$ cat src/rtl/wb_mem_arbiter_pkg.sv
// rtl/wb_mem_arbiter_pkg.sv - shared cache package: arbiter state type, line widths, dcache<->mem bundles
package wb_mem_arbiter_pkg;

  localparam int DC_ADDR_W = 32;
  localparam int DC_LINE_W = 128;

  typedef enum logic [1:0] {
    ST_IDLE  = 2'd0,
    ST_GNT_I = 2'd1,
    ST_GNT_D = 2'd2
  } type_memarb_state_e;

  typedef struct packed {
    logic                 req;
    logic                 wr;
    logic [DC_ADDR_W-1:0] addr;
    logic [DC_LINE_W-1:0] wdata;
    logic                 kill;
  } type_dcache2mem_s;

  typedef struct packed {
    logic                 ack;
    logic [DC_LINE_W-1:0] rdata;
  } type_mem2dcache_s;

  // Bundle the flat dcache-side ports for tops that route struct buses.
  function automatic type_dcache2mem_s to_dcache2mem(input logic req, input logic wr,
                                                      input logic [DC_ADDR_W-1:0] addr,
                                                      input logic [DC_LINE_W-1:0] wdata,
                                                      input logic kill);
    type_dcache2mem_s s;
    s.req   = req;
    s.wr    = wr;
    s.addr  = addr;
    s.wdata = wdata;
    s.kill  = kill;
    return s;
  endfunction

  function automatic type_mem2dcache_s to_mem2dcache(input logic ack,
                                                      input logic [DC_LINE_W-1:0] rdata);
    type_mem2dcache_s s;
    s.ack   = ack;
    s.rdata = rdata;
    return s;
  endfunction

endpackage

$ cat src/rtl/wb_mem_arbiter.sv
// rtl/wb_mem_arbiter.sv - round-robin icache/dcache arbiter for the single line-memory port
module wb_mem_arbiter
  import wb_mem_arbiter_pkg::*;
#(
  parameter int ADDR_W = DC_ADDR_W,
  parameter int LINE_W = DC_LINE_W
) (
  input  logic              clk,
  input  logic              rst_n,
  input  logic              icache_req_i,
  input  logic [ADDR_W-1:0] icache_addr_i,
  input  logic              icache_kill_i,
  output logic              icache_ack_o,
  output logic [LINE_W-1:0] icache_rdata_o,
  input  logic              dcache_req_i,
  input  logic              dcache_wr_i,
  input  logic [ADDR_W-1:0] dcache_addr_i,
  input  logic [LINE_W-1:0] dcache_wdata_i,
  input  logic              dcache_kill_i,
  output logic              dcache_ack_o,
  output logic [LINE_W-1:0] dcache_rdata_o,
  output logic              mem_req_o,
  output logic              mem_wr_o,
  output logic [ADDR_W-1:0] mem_addr_o,
  output logic [LINE_W-1:0] mem_wdata_o,
  output logic              mem_kill_o,
  input  logic              mem_ack_i,
  input  logic [LINE_W-1:0] mem_rdata_i
);

  type_memarb_state_e state_q, state_d;
  logic               last_grant_q;
  logic               grant_i, grant_d;

  always_comb begin
    state_d        = state_q;
    grant_i        = 1'b0;
    grant_d        = 1'b0;
    icache_ack_o   = 1'b0;
    icache_rdata_o = '0;
    dcache_ack_o   = 1'b0;
    dcache_rdata_o = '0;
    mem_kill_o     = 1'b0;
    case (state_q)
      ST_IDLE: begin
        // On a tie the side that did not win last time goes first.
        if (icache_req_i && (!dcache_req_i || last_grant_q)) begin
          grant_i = 1'b1;
          state_d = ST_GNT_I;
        end else if (dcache_req_i) begin
          grant_d = 1'b1;
          state_d = ST_GNT_D;
        end
      end
      ST_GNT_I: begin
        if (mem_ack_i) begin
          icache_ack_o   = 1'b1;
          icache_rdata_o = mem_rdata_i;
          state_d        = ST_IDLE;
        end else if (icache_kill_i) begin
          mem_kill_o = 1'b1;
          state_d    = ST_IDLE;
        end
      end
      ST_GNT_D: begin
        if (mem_ack_i) begin
          dcache_ack_o   = 1'b1;
          dcache_rdata_o = mem_rdata_i;
          state_d        = ST_IDLE;
        end else if (dcache_kill_i) begin
          mem_kill_o = 1'b1;
          state_d    = ST_IDLE;
        end
      end
      default: state_d = ST_IDLE;
    endcase
  end

  always_ff @(posedge clk or negedge rst_n) begin
    if (!rst_n) begin
      state_q      <= ST_IDLE;
      last_grant_q <= 1'b1;
      mem_req_o    <= 1'b0;
      mem_wr_o     <= 1'b0;
      mem_addr_o   <= '0;
      mem_wdata_o  <= '0;
    end else begin
      state_q <= state_d;
      if (grant_i) begin
        last_grant_q <= 1'b0;
        mem_req_o    <= 1'b1;
        mem_wr_o     <= 1'b0;
        mem_addr_o   <= icache_addr_i;
        mem_wdata_o  <= '0;
      end else if (grant_d) begin
        last_grant_q <= 1'b1;
        mem_req_o    <= 1'b1;
        mem_wr_o     <= dcache_wr_i;
        mem_addr_o   <= dcache_addr_i;
        mem_wdata_o  <= dcache_wdata_i;
      end else if (state_d == ST_IDLE) begin
        mem_req_o <= 1'b0;
      end
    end
  end

endmodule

$ cat config.mk
export PLATFORM = asap7
export DESIGN_NAME = wb_mem_arbiter
export DESIGN_NICKNAME = d
export VERILOG_FILES = /design/src/rtl/wb_mem_arbiter_pkg.sv /design/src/rtl/wb_mem_arbiter.sv
export SDC_FILE = /design/constraint.sdc
export NUM_CORES = 1
export LEC_CHECK = 0
export BUFFER_PORTS_ARGS = -buffer_cell BUFx4_ASAP7_75t_R
export CORE_AREA = 1 1 24.5 24.7
export CORNER = BC
export CTS_CLUSTER_DIAMETER = 8
export CTS_CLUSTER_SIZE = 8
export DETAILED_ROUTE_END_ITERATION = 7
export DIE_AREA = 0 0 25.5 25.7
export GPL_TIMING_DRIVEN = 0
export HOLD_SLACK_MARGIN = 6.0
export PLACE_DENSITY = 0.66
export SETUP_SLACK_MARGIN = 30.0
export SLEW_MARGIN = 20
export SYNTH_ARGS = -nofsm -noshare
export SYNTH_HDL_FRONTEND = slang
export SYNTH_SLANG_ARGS = --single-unit
$ cat constraint.sdc
# times in ps, capacitances in fF
create_clock -name clk -period 185 [get_ports clk]
set_clock_uncertainty 5 [all_clocks]
set_input_delay 46.25 -clock clk [delete_from_list [all_inputs] [get_ports clk]]
set_output_delay 46.25 -clock clk [all_outputs]
set_load 2 [all_outputs]
==> results.txt, run 1 <==
----------------------------------------------------
[Outcome]
  Status ... finished with violations
  Failing checks ... setup timing

[Floorplanning]
  Number of core rows ... 87
  Io pins ... 749
  Chip height ... 25.7 µm
  Core area ... 551 µm²
  Initial Util ... 0.240
  Die outline area ... 655 µm²
  Width of the die ... 25.5 µm

[Clock network]
  Clock-pin slew reported for the worst setup and hold paths after clock tree synthesis ... 11 ps
  TritonCTS clock tree ... built
  Number of buffers created by CTS ... 17
  CTS Buffer Depth ... 2
  H-tree levels ... 4
  Root buffer selected by CTS ... BUFx8_ASAP7_75t_R
  CTS Sinks ... 165
  Source-to-sink clock delay at the later pin of the worst-skew pair ... 70 ps

[Finish]
  P&R area growth vs syn ... 98.0%
  Share of post-route cells with drive strength above 1 ... 0.709
  Post-route cell area ... 262 µm²
  Commonest non-fill, non-tap cell in the layout ... BUFx4_ASAP7_75t_R
  Commonest non-fill, non-tap cells in the layout ... 710 x BUFx4_ASAP7_75t_R, 310 x BUFx2_ASAP7_75t_R, 209 x AND2x2_ASAP7_75t_R
  Layout net count ... 2,515
  Number of antenna repair diodes ... 0

[Pwr]
  Cell Pwr Density ... 37,200 nW/µm²
  Max VDD drop ... 0.0128 V
  Leakage power figure ... 167 nW
  Tot Pwr ... 9.75 mW

[Worst setup path]
  Critical path required time ... 134 ps
  Crit Path Max Fanout ... 10
  Critical-path cell with the highest stage delay ... DFFASRHQNx1_ASAP7_75t_R
  Arrival time worst endpoint ... 243 ps
  R2R Path Start ... state_q[0]$_DFF_PN0_
  Startpoint kind of the worst setup timing path ... flip-flop
  Cell-by-cell listing of the critical path ... BUFx6f -> AND3x4 -> BUFx12f -> BUFx12f -> AND2x2 -> BUFx4
  Most common cell type on the critical path ... BUFx12f_ASAP7_75t_R
  Max incr delay on CP ... 53 ps
  Type of element capturing the critical path ... output port
  Setup Crit Path Kind ... reg2out
  CP startpoint ... state_q[1]$_DFF_PN0_

[Placed design]
  Count of input and output buffers ... 747
  Global placer's final weighted congestion ... 0.620
  Final HPWL from detailed placement ... 4920 µm
  Total placed instance area ... 226 µm²
  Worst slack after detailed placement ... -50.8 ps

[Global route]
  Aggregate global routing overflow ... 0
  Number of global-route vias before repair ... 13,894
  GRT Util Overall ... 0.107
  Largest net degree at the start of global routing ... 56
  Global-route wire length before repair ... 8530 µm

[Timing]
  Hold_ws ... 8.28 ps
  Setup repair after global routing missed its margin ... true
  Hold Fails Final Rpt ... 0
  Final-report setup violation count ... 499
  Final Worst Setup Slack ... -109 ps
  Worst slew slack as a fraction of its limit ... 0.567
  Fin. max-slew vios ... 0
  Share of the clock period used by the worst path after layout ... 1.59
  Time the worst path needs with I/O delays and setup ... 294 ps
  Transition at the pin with the smallest max-transition slack ... 139 ps
  Highest achievable clock rate ... 3.40 GHz

[Synth]
  Area fraction in compound gates after synthesis ... 0.189
  Area fraction in and, or, nand and nor cells after synthesis ... 0.228
  Area of the mapped netlist ... 132 µm²
  Xor/xnor share of the synthesized area ... 0
  Largest family of logic cells by synthesized area ... simple AND/OR/NAND/NOR gates
  Synth async-reset ratio ... 1.00
  Part of the Yosys area used for sequential elements ... 0.473
  Mean area per synthesized cell ... 0.139 µm²
  Area share of the largest cell type after synthesis ... 0.473
  Yosys top cell by area ... DFFASRHQNx1_ASAP7_75t_R
  Post-synthesis cell type count ... 22
  Number of warning messages in the yosys log ... 1
  Post-synthesis register bit count ... 165
  Cell types with the largest area share after synthesis ... DFFASRHQNx1_ASAP7_75t_R 47%, AND2x2_ASAP7_75t_R 17%, AO22x2_ASAP7_75t_R 9.9%, INVx1_ASAP7_75t_R 5.5%, AO22x1_ASAP7_75t_R 3.9%
  Synthesized netlist cell count ... 949
  Adder and majority gate portion of the synthesized area ... 0
  Main synth FF type ... DFFASRHQNx1_ASAP7_75t_R

[Routing]
  Routed len/inst ... 2.54 µm
  Initial detailed-routing violation count ... 266
  Via-to-Cell Ratio ... 6.19
  Routed via count ... 14,686
  Final WL ... 6040 µm
  Remaining antenna violation count ... 0
  First drt pass iteration count ... 4
  Remaining DRCs ... 0

[Hold path]
  Origin of the worst min-delay path ... dcache_req_i
  Path category of the worst min-delay check ... in2reg

[Run]
  Count of maximum capacitance violations ... 0

----------------------------------------------------
## metrics by stage
step                      cells  setup TNS (ps)  utilization
after floorplan            1113           -3313            -
after global placement     2034          -11744        0.410
after detailed placement   2036          -11810        0.411
after CTS                  2336          -28234        0.465
after global routing       2374          -34906        0.476
final                      2374          -31617        0.476
## layer usage
| layer | track usage | routed length [µm] | up-vias |
|---|---|---|---|
| M7 | 0 | 0 | - |
| M6 | 0 | 12 | 0 |
| M5 | 0.0569 | 519 | 4 |
| M4 | 0.0675 | 889 | 506 |
| M3 | 0.202 | 2730 | 1340 |
| M2 | 0.203 | 1890 | 7480 |
| M1 | - | - | 5356 |
## synthesized netlist by cell type (2+ instances only)
| master | count |
|---|---|
| BUFx2_ASAP7_75t_R | 35 |
| AND4x1_ASAP7_75t_R | 33 |
| AND3x1_ASAP7_75t_R | 5 |
| BUFx6f_ASAP7_75t_R | 11 |
| AO22x2_ASAP7_75t_R | 90 |
| OR2x2_ASAP7_75t_R | 2 |
| INVx1_ASAP7_75t_R | 167 |
| AND2x2_ASAP7_75t_R | 259 |
| NAND2x1_ASAP7_75t_R | 2 |
| BUFx3_ASAP7_75t_R | 35 |
| AOI21x1_ASAP7_75t_R | 2 |
| AO22x1_ASAP7_75t_R | 39 |
| DFFASRHQNx1_ASAP7_75t_R | 165 |
| AO21x1_ASAP7_75t_R | 33 |
| OA21x2_ASAP7_75t_R | 33 |
| OR3x1_ASAP7_75t_R | 32 |
## cells by family (layout without fill, tap and decap cells)
kind of cell / count (synthesis) / count (layout)
buf+inv: 248 / 1335
compound gates: 199 / 199
flops: 165 / 165
other cells: 1 / 165
simple gates: 336 / 336
## power by group
part / total [mW] / switching (mW) / internal, mW
sequential: 2.46 / 0.210 / 2.25
clock: 1.59 / 0.663 / 0.926
combinational: 5.70 / 2.47 / 3.24
total: 9.75 / 3.34 / 6.41
## critical path, delay by kind of cell, from the launching register on
kind,cells,cell delay [ps]
buffers and inverters,4,73
DFF,1,53
and+or+nand+nor,2,38
## registers in the layout (all words and copies together) (netlist names)
signal / count
last_grant_q: 1
mem_addr_o: 32
mem_req_o: 1
mem_wdata_o: 128
mem_wr_o: 1
state_q: 2
## repair_timing
item                                    in CTS  in global routing
gates resized for setup                     48                 82
pin swaps                                    2                  0
hold endpoints to repair                   188                 32
setup buffers                                8                  2
endpoints found under the setup margin     585                586
cloned                                       3                  4
hold buffers                               257                 32
## final timing paths
kind                                          endpoint  slack [ps]  depth (start not counted)
setup reg to reg           mem_wdata_o[51]$_DFFE_PN0P_         -42                          8
setup / recovery                     icache_rdata_o[8]        -109                          6
max in group asynchronous     last_grant_q$_DFFE_PN1P_          51                          4
hold reg to reg            mem_wdata_o[13]$_DFFE_PN0P_          41                          2
hold / removal                    state_q[0]$_DFF_PN0_           8                          4
min in group asynchronous  mem_wdata_o[89]$_DFFE_PN0P_          13                          3
## final cells by class
cell class              instances  area [µm²]
fillers                      2532         289
repair buffers               1055         101
flip-flops and latches        165        62.5
multi-input cells             535        58.4
plain buffers                  81        12.2
inverters                     167        7.33
tie cells                     165        7.22
clock buffers                  19        5.55
well taps                     174        5.07
clock inverters                13        2.19
(Power assumes the default switching activity.)
==> run 2, diff against run 1 <==
--- a/config.mk
+++ b/config.mk
@@ -6,7 +6,7 @@
 export NUM_CORES = 1
 export LEC_CHECK = 0
 export BUFFER_PORTS_ARGS = -buffer_cell BUFx4_ASAP7_75t_R
-export CORE_AREA = 1 1 24.5 24.7
+export CORE_AREA = 2 2 23.5 23.7
 export CORNER = BC
 export CTS_CLUSTER_DIAMETER = 8
 export CTS_CLUSTER_SIZE = 8
@@ -14,7 +14,8 @@
 export DIE_AREA = 0 0 25.5 25.7
 export GPL_TIMING_DRIVEN = 0
 export HOLD_SLACK_MARGIN = 6.0
-export PLACE_DENSITY = 0.66
+export PLACE_DENSITY = 0.74
+export RECOVER_POWER = 25
 export SETUP_SLACK_MARGIN = 30.0
 export SLEW_MARGIN = 20
 export SYNTH_ARGS = -nofsm -noshare
==> run 2 against run 1 <==
Against the previous run: hold slack gained 0.49 ps; routed wire length up 23%; highest routed layer unchanged; fmax rose by 1.4%; the run still ends with setup timing unresolved; largest power group unchanged; via count is 3.2% higher; global-route usage grew 2.1 points; setup slack improved by 3.9 ps; non-clock buffer count is 29 lower; core utilization increased by 12 points; flip-flop and latch count stayed put.
==> results.txt, run 2 (synthesized netlist as in run 1, its figures left out) <==
----------------------------------------------------
[Finish]
  Commonest non-fill, non-tap cell in the layout ... BUFx4_ASAP7_75t_R
  Final standard cell utilization of the core ... 0.596 (+0.120)
  P&R area growth vs syn ... 106%
  Share of post-route cells with drive strength above 1 ... 0.705 (-0.00389)
  Post-route non-filler standard cell count ... 2,329 (-1.9%)
  Flip-flop count of the largest register, all copies and words added ... 128 (unchanged)
  Number of antenna repair diodes ... 0 (unchanged)
  Biggest registers after layout ... mem_wdata_o x128, mem_addr_o x32, state_q x2
  Commonest non-fill, non-tap cells in the layout ... 581 x BUFx4_ASAP7_75t_R, 266 x BUFx2_ASAP7_75t_R, 165 x INVx1_ASAP7_75t_R, 165 x DFFASRHQNx1_ASAP7_75t_R, 165 x TIEHIx1_ASAP7_75t_R
  Layout net count ... 2,486 (-1.2%)
  Register name with the most flops ... mem_wdata_o

[Worst setup path]
  Setup slack on the worst flop-to-flop path ... -36 ps (+6 ps)
  Type of element capturing the critical path ... output port
  Setup Crit Path Kind ... reg2out
  Crit Path Max Fanout ... 10 (unchanged)
  R2r worst-path depth ... 8 (unchanged)
  Max incr delay on CP ... 43 ps (-10 ps)
  Cell-by-cell listing of the critical path ... BUFx3 -> INVx3 -> AND3x4 -> BUFx12f -> BUFx12f -> AND2x2 -> BUFx4
  R2R Path Start ... state_q[1]$_DFF_PN0_
  Most common cell type on the critical path ... BUFx12f_ASAP7_75t_R
  Arrival time worst endpoint ... 239 ps (-4 ps)
  Critical path required time ... 134 ps (about the same)
  Endpoint of the worst-slack reg-to-reg timing path ... mem_wdata_o[54]$_DFFE_PN0P_
  Startpoint kind of the worst setup timing path ... flip-flop
  Critical-path cell with the highest stage delay ... DFFASRHQNx1_ASAP7_75t_R
  CP delay by family, top ... buffers and inverters
  Critical path buffers and inverters ... 5 (+1)

[Placed design]
  Final HPWL from detailed placement ... 5940 µm (+21%)
  Placed Cells ... 2,021 (-0.74%)
  Global placer's final weighted congestion ... 0.620 (-0.11%)
  Worst slack after detailed placement ... -50.3 ps (+0.513 ps)
  Count of input and output buffers ... 747 (unchanged)

[Timing]
  Setup TNS ... -28,962 ps (+2656 ps)
  Hold_ws ... 8.78 ps (+0.494 ps)
  Final Worst Setup Slack ... -105 ps (+3.94 ps)
  Setup repair after global routing missed its margin ... true
  Hold Fails Final Rpt ... 0 (unchanged)
  Highest achievable clock rate ... 3.45 GHz (+1.4%)
  Time the worst path needs with I/O delays and setup ... 290 ps (-3.94 ps)
  Fin. max-slew vios ... 0 (unchanged)
  Share of the clock period used by the worst path after layout ... 1.57 (-0.0213)
  Transition at the pin with the smallest max-transition slack ... 199 ps (+60.3 ps)
  Worst slew slack as a fraction of its limit ... 0.379 (-0.188)
  Final-report setup violation count ... 485 (-2.8%)

[Clock network]
  Source-to-sink clock delay at the later pin of the worst-skew pair ... 65 ps (-5 ps)
  Clock-pin slew reported for the worst setup and hold paths after clock tree synthesis ... 11 ps (about the same)
  Number of buffers created by CTS ... 17 (unchanged)
  Root buffer selected by CTS ... BUFx8_ASAP7_75t_R
  CTS Buffer Depth ... 2 (unchanged)
  CTS Sinks ... 165 (unchanged)
  TritonCTS clock tree ... built
  H-tree levels ... 4 (unchanged)

[Floorplanning]
  Initial Util ... 0.289 (+0.0490)
  Core area ... 457 µm² (-17%)
  Width of the die ... 25.5 µm (unchanged)
  Io pins ... 749 (unchanged)
  Number of core rows ... 79 (-9.2%)
  Chip height ... 25.7 µm (unchanged)
  Die outline area ... 655 µm² (unchanged)

[Hold path]
  Hold Path Depth ... 3 (-1)
  Path category of the worst min-delay check ... in2reg
  Origin of the worst min-delay path ... dcache_wdata_i[34]
  Hold-critical path endpoint ... mem_wdata_o[34]$_DFFE_PN0P_

[Global route]
  Aggregate global routing overflow ... 0 (unchanged)
  Largest net degree at the start of global routing ... 54 (-3.6%)
  Global-route wire length before repair ... 9970 µm (+17%)
  Number of global-route vias before repair ... 14,076 (+1.3%)
  GRT Util Overall ... 0.128 (+0.0212)

[Routing]
  First drt pass iteration count ... 4 (unchanged)
  Remaining antenna violation count ... 0 (unchanged)
  Via-to-Cell Ratio ... 6.51 (+5.2%)
  Initial detailed-routing violation count ... 225 (-15%)
  Routed len/inst ... 3.19 µm (+25%)
  Routed via count ... 15,152 (+3.2%)
  Remaining DRCs ... 0 (unchanged)
  Final WL ... 7430 µm (+23%)

[Run]
  Count of maximum capacitance violations ... 0 (unchanged)

[Pwr]
  Cell Pwr Density ... 37,500 nW/µm² (+0.83%)
  Leakage power figure ... 185 nW (+11%)
  Max VDD drop ... 0.0249 V (+94%)

[Outcome]
  Failing checks ... setup timing
  Status ... finished with violations

----------------------------------------------------
## run 2: cell count changes in the layout (fill, tap and decap cells not counted), sizes merged
cell     change
BUF         -30
CKINVDC      +6
INV          -5
## run 2: final cells by class
class	instances	area (µm²)
tap	158	4.61
buffer	81	12.5
sequential	165	62.5
tie	165	7.22
timing repair buffer	1026	106
fill	1901	185
multi-input combinational	535	62.9
clock inverter	14	3.76
inverter	167	7.36
clock buffer	18	5.54
## run 2: how the worst max path moves through the flow
stage | start | to | slack [ps] | cells after the start
floorplan | state_q[0]$_DFF_PN0_ | dcache_rdata_o[18] | -15 | 5
global placement | state_q[1]$_DFF_PN0_ | dcache_rdata_o[95] | -50 | 6
detailed placement | state_q[1]$_DFF_PN0_ | dcache_rdata_o[95] | -50 | 6
CTS | state_q[1]$_DFF_PN0_ | icache_rdata_o[61] | -99 | 7
global route | state_q[0]$_DFF_PN0_ | dcache_rdata_o[71] | -115 | 7
finish | state_q[0]$_DFF_PN0_ | icache_rdata_o[30] | -105 | 7
## run 2: where the power goes
part           switching [mW]  total [mW]  internal (mW)  leakage (nW)
clock network           0.715        1.66          0.950          7.10
logic                    2.65        6.09           3.45           160
registers               0.214        2.46           2.25          18.3
## run 2: through the flow
stage	total power [mW]	instance area (µm²)
6_report	10.2	272
5_1_grt	10.5	272
4_1_cts	10.0	264
3_5_place_dp	7.89	226
3_3_place_gp	7.86	225
2_1_floorplan	5.49	144
## run 2: what timing repair did
item | CTS | global route
setup buffers | 14 | 1
endpoints found under the hold margin | 148 | 28
resized for setup | 283 | 182
setup endpoints to repair | 585 | 586
cloned | 13 | 3
pin swaps | 14 | 48
hold buffers | 217 | 28
## run 2: routing by layer
layer / up-vias / routed length, µm / track usage
M7: - / 0 / 0
M1: 5297 / - / -
M6: 0 / 5 / 0
M5: 8 / 715 / 0.0724
M4: 544 / 1350 / 0.102
M3: 1557 / 3330 / 0.243
M2: 7746 / 2030 / 0.219
## run 2: worst min-delay path: cells and delay by family
| family | cells | cell delay (ps) |
|---|---|---|
| buf+inv | 2 | 28 |
| compound gates | 1 | 15 |
==> run 3, diff against run 2 <==
--- a/config.mk
+++ b/config.mk
@@ -16,6 +16,7 @@
 export HOLD_SLACK_MARGIN = 6.0
 export PLACE_DENSITY = 0.74
 export RECOVER_POWER = 25
+export REMOVE_ABC_BUFFERS = 1
 export SETUP_SLACK_MARGIN = 30.0
 export SLEW_MARGIN = 20
 export SYNTH_ARGS = -nofsm -noshare
==> run 3 against run 2 <==
Against the previous run: critical endpoint is now dcache_rdata_o[17]; die area unchanged; global-route usage increased by 0.74 points; power increased by 10%; setup slack improved by 7.8 ps; the run still ends with setup timing unresolved; flip-flop and latch count unchanged.
==> results.txt, run 3 (synthesized netlist as in run 1, its figures left out) <==
----------------------------------------------------
[Worst setup path]
  Critical path buffers and inverters ... 5 (unchanged)
  Most common cell type on the critical path ... BUFx12f_ASAP7_75t_R
  Setup Crit Path Kind ... reg2out
  Critical path required time ... 134 ps (about the same)
  Type of element capturing the critical path ... output port
  Startpoint kind of the worst setup timing path ... flip-flop
  Arrival time worst endpoint ... 231 ps (-8 ps)
  Critical-path cell with the highest stage delay ... DFFASRHQNx1_ASAP7_75t_R
  Max incr delay on CP ... 45 ps (+2 ps)
  CP delay by family, top ... buffers and inverters
  Crit Path Max Fanout ... 7 (-3)
  Cell-by-cell listing of the critical path ... BUFx3 -> INVx4 -> AND3x4 -> BUFx12f -> BUFx12f -> AND2x4 -> BUFx6f

[Clock network]
  Source-to-sink clock delay at the later pin of the worst-skew pair ... 59 ps (-6 ps)
  CTS Sinks ... 165 (unchanged)
  Clock-pin slew reported for the worst setup and hold paths after clock tree synthesis ... 12 ps (about the same)
  CTS Buffer Depth ... 2 (unchanged)
  Number of buffers created by CTS ... 17 (unchanged)
  Root buffer selected by CTS ... BUFx8_ASAP7_75t_R
  TritonCTS clock tree ... built
  H-tree levels ... 4 (unchanged)

[Pwr]
  Sw Ratio ... 0.348 (-0.00187)
  Relative contribution of combinational cells to total power ... 0.632 (+0.036)
  Part of the power in registers ... 0.221 (-0.020)
  Internal power of the cells ... 7.34 mW (+10%)
  Switching Power ... 3.92 mW (+9.6%)
  Max VDD drop ... 0.0291 V (+17%)
  Cell Pwr Density ... 39,500 nW/µm² (+5.2%)
  Leakage power figure ... 202 nW (+9.2%)
  Clk pwr share ... 0.147 (-0.016)

[Finish]
  Number of antenna repair diodes ... 0 (unchanged)
  Post-route non-filler standard cell count ... 2,375 (+2.0%)
  Commonest non-fill, non-tap cell in the layout ... BUFx4_ASAP7_75t_R
  Post-route cell area ... 285 µm² (+4.7%)
  P&R area growth vs syn ... 116%
  Commonest non-fill, non-tap cells in the layout ... 597 x BUFx4_ASAP7_75t_R, 257 x BUFx2_ASAP7_75t_R, 186 x BUFx6f_ASAP7_75t_R
  Share of post-route cells with drive strength above 1 ... 0.721 (+0.0165)
  Layout net count ... 2,532 (+1.9%)
  Flip-flop count of the largest register, all copies and words added ... 128 (unchanged)
  Register name with the most flops ... mem_wdata_o
  Biggest registers after layout ... mem_wdata_o x128, mem_addr_o x32, state_q x2

[Outcome]
  Failing checks ... setup timing
  Status ... finished with violations

[Timing]
  Setup repair after global routing missed its margin ... true
  Highest achievable clock rate ... 3.54 GHz (+2.8%)
  Fin. max-slew vios ... 0 (unchanged)
  Time the worst path needs with I/O delays and setup ... 282 ps (-7.85 ps)
  Setup TNS ... -32,664 ps (-3702 ps)
  Worst slew slack as a fraction of its limit ... 0.373 (-0.00538)
  Transition at the pin with the smallest max-transition slack ... 201 ps (+1.72 ps)
  Share of the clock period used by the worst path after layout ... 1.53 (-0.0424)
  Final Worst Setup Slack ... -97.3 ps (+7.85 ps)
  Hold Fails Final Rpt ... 0 (unchanged)
  Final-report setup violation count ... 534 (+10%)

[Floorplanning]
  Initial Util ... 0.289 (unchanged)
  Number of core rows ... 79 (unchanged)
  Die outline area ... 655 µm² (unchanged)
  Core area ... 457 µm² (unchanged)
  Width of the die ... 25.5 µm (unchanged)
  Io pins ... 749 (unchanged)
  Chip height ... 25.7 µm (unchanged)

[Routing]
  Routed via count ... 16,569 (+9.4%)
  Via-to-Cell Ratio ... 6.98 (+7.2%)
  Initial detailed-routing violation count ... 336 (+49%)
  Remaining antenna violation count ... 0 (unchanged)
  First drt pass iteration count ... 5 (+1)
  Final WL ... 8400 µm (+13%)
  Routed len/inst ... 3.54 µm (+11%)
  Remaining DRCs ... 0 (unchanged)

[Placed design]
  Count of input and output buffers ... 748 (+0.13%)
  Total placed instance area ... 217 µm² (-3.9%)
  Final HPWL from detailed placement ... 5410 µm (-8.9%)
  Global placer's final weighted congestion ... 0.641 (+3.4%)
  Placed Cells ... 1,952 (-3.4%)

[Global route]
  Global-route wire length before repair ... 10,500 µm (+5.3%)
  GRT Util Overall ... 0.135 (+0.00738)
  Largest net degree at the start of global routing ... 48 (-11%)
  Number of global-route vias before repair ... 14,458 (+2.7%)
  Aggregate global routing overflow ... 0 (unchanged)

[Hold path]
  Path category of the worst min-delay check ... in2reg

[Run]
  Count of maximum capacitance violations ... 0 (unchanged)

----------------------------------------------------
[run 3: cell count changes in the layout (fill, tap and decap cells not counted), moves of 4 or more]
cell                 before  now
AND2x2_ASAP7_75t_R      133  106
BUFx3_ASAP7_75t_R        19   27
BUFx4f_ASAP7_75t_R       49    3
AO22x1_ASAP7_75t_R       39   17
AO22x2_ASAP7_75t_R       90  112
BUFx4_ASAP7_75t_R       581  597
AND3x4_ASAP7_75t_R        2    7
BUFx12f_ASAP7_75t_R      36   58
BUFx6f_ASAP7_75t_R      155  186
AND2x4_ASAP7_75t_R      126  156
NAND3x2_ASAP7_75t_R       1    5
BUFx2_ASAP7_75t_R       266  257
BUFx16f_ASAP7_75t_R      17   24
[run 3: final timing paths]
| path | startpoint | endpoint | slack [ps] | cells past startpoint |
|---|---|---|---|---|
| min | dcache_wdata_i[0] | mem_wdata_o[0]$_DFFE_PN0P_ | 10 | 3 |
| max reg2reg | state_q[0]$_DFF_PN0_ | mem_wdata_o[80]$_DFFE_PN0P_ | -70 | 12 |
| min in group asynchronous | rst_n | mem_wdata_o[76]$_DFFE_PN0P_ | 34 | 4 |
| max | state_q[1]$_DFF_PN0_ | dcache_rdata_o[17] | -97 | 7 |
| max in group asynchronous | rst_n | last_grant_q$_DFFE_PN1P_ | 47 | 4 |
| min reg2reg | mem_wdata_o[4]$_DFFE_PN0P_ | mem_wdata_o[4]$_DFFE_PN0P_ | 42 | 2 |
[run 3: power by group through the flow]
stage / logic, mW / registers, mW / clock network (mW)
6_report: 7.12 / 2.49 / 1.65
5_1_grt: 7.30 / 2.50 / 1.70
4_1_cts: 6.27 / 2.45 / 1.65
3_5_place_dp: 5.01 / 2.56 / 0
3_3_place_gp: 4.09 / 2.13 / 0
2_1_floorplan: 2.61 / 2.39 / 0
[run 3: cell type report]
cell class / count / area [µm²]
fill: 1721 / 172
timing repair buffer: 1139 / 128
multi-input combinational: 549 / 67.6
sequential: 165 / 62.5
inverter: 167 / 7.36
tie: 165 / 7.22
clock buffer: 20 / 5.95
tap: 158 / 4.61
clock inverter: 12 / 2.10
[run 3: through the flow]
step	utilization	hold WS (ps)	power [mW]	setup slack, ps
2_1_floorplan	-	15.5	5.00	-304
3_3_place_gp	0.466	40.8	6.22	-455
3_5_place_dp	0.475	40.9	7.57	-235
4_1_cts	0.589	6.01	10.4	-91.1
5_1_grt	0.624	6.24	11.5	-105
6_report	0.624	9.70	11.3	-97.3
[run 3: timing repair]
action | in CTS | in global routing
pin swaps | 98 | 114
hold buffers | 194 | 61
cloned | 43 | 23
setup buffers | 49 | 21
endpoints found under the hold margin | 163 | 61
gates resized for setup | 532 | 145
setup endpoints to repair | 586 | 586
[run 3: per-layer routing]
layer	share of wire	up-vias	GRT usage	wire length (µm)
M2	0.27	8579	0.245	2300
M1	-	5409	-	-
M7	0	-	0	0
M3	0.44	2044	0.246	3690
M6	0	0	0	0
M4	0.20	531	0.111	1670
M5	0.088	6	0.0749	743
[run 3: worst min-delay path, stage by stage]
cell                delay, ps
BUFx2_ASAP7_75t_R          11
BUFx4_ASAP7_75t_R          18
AO22x1_ASAP7_75t_R         16
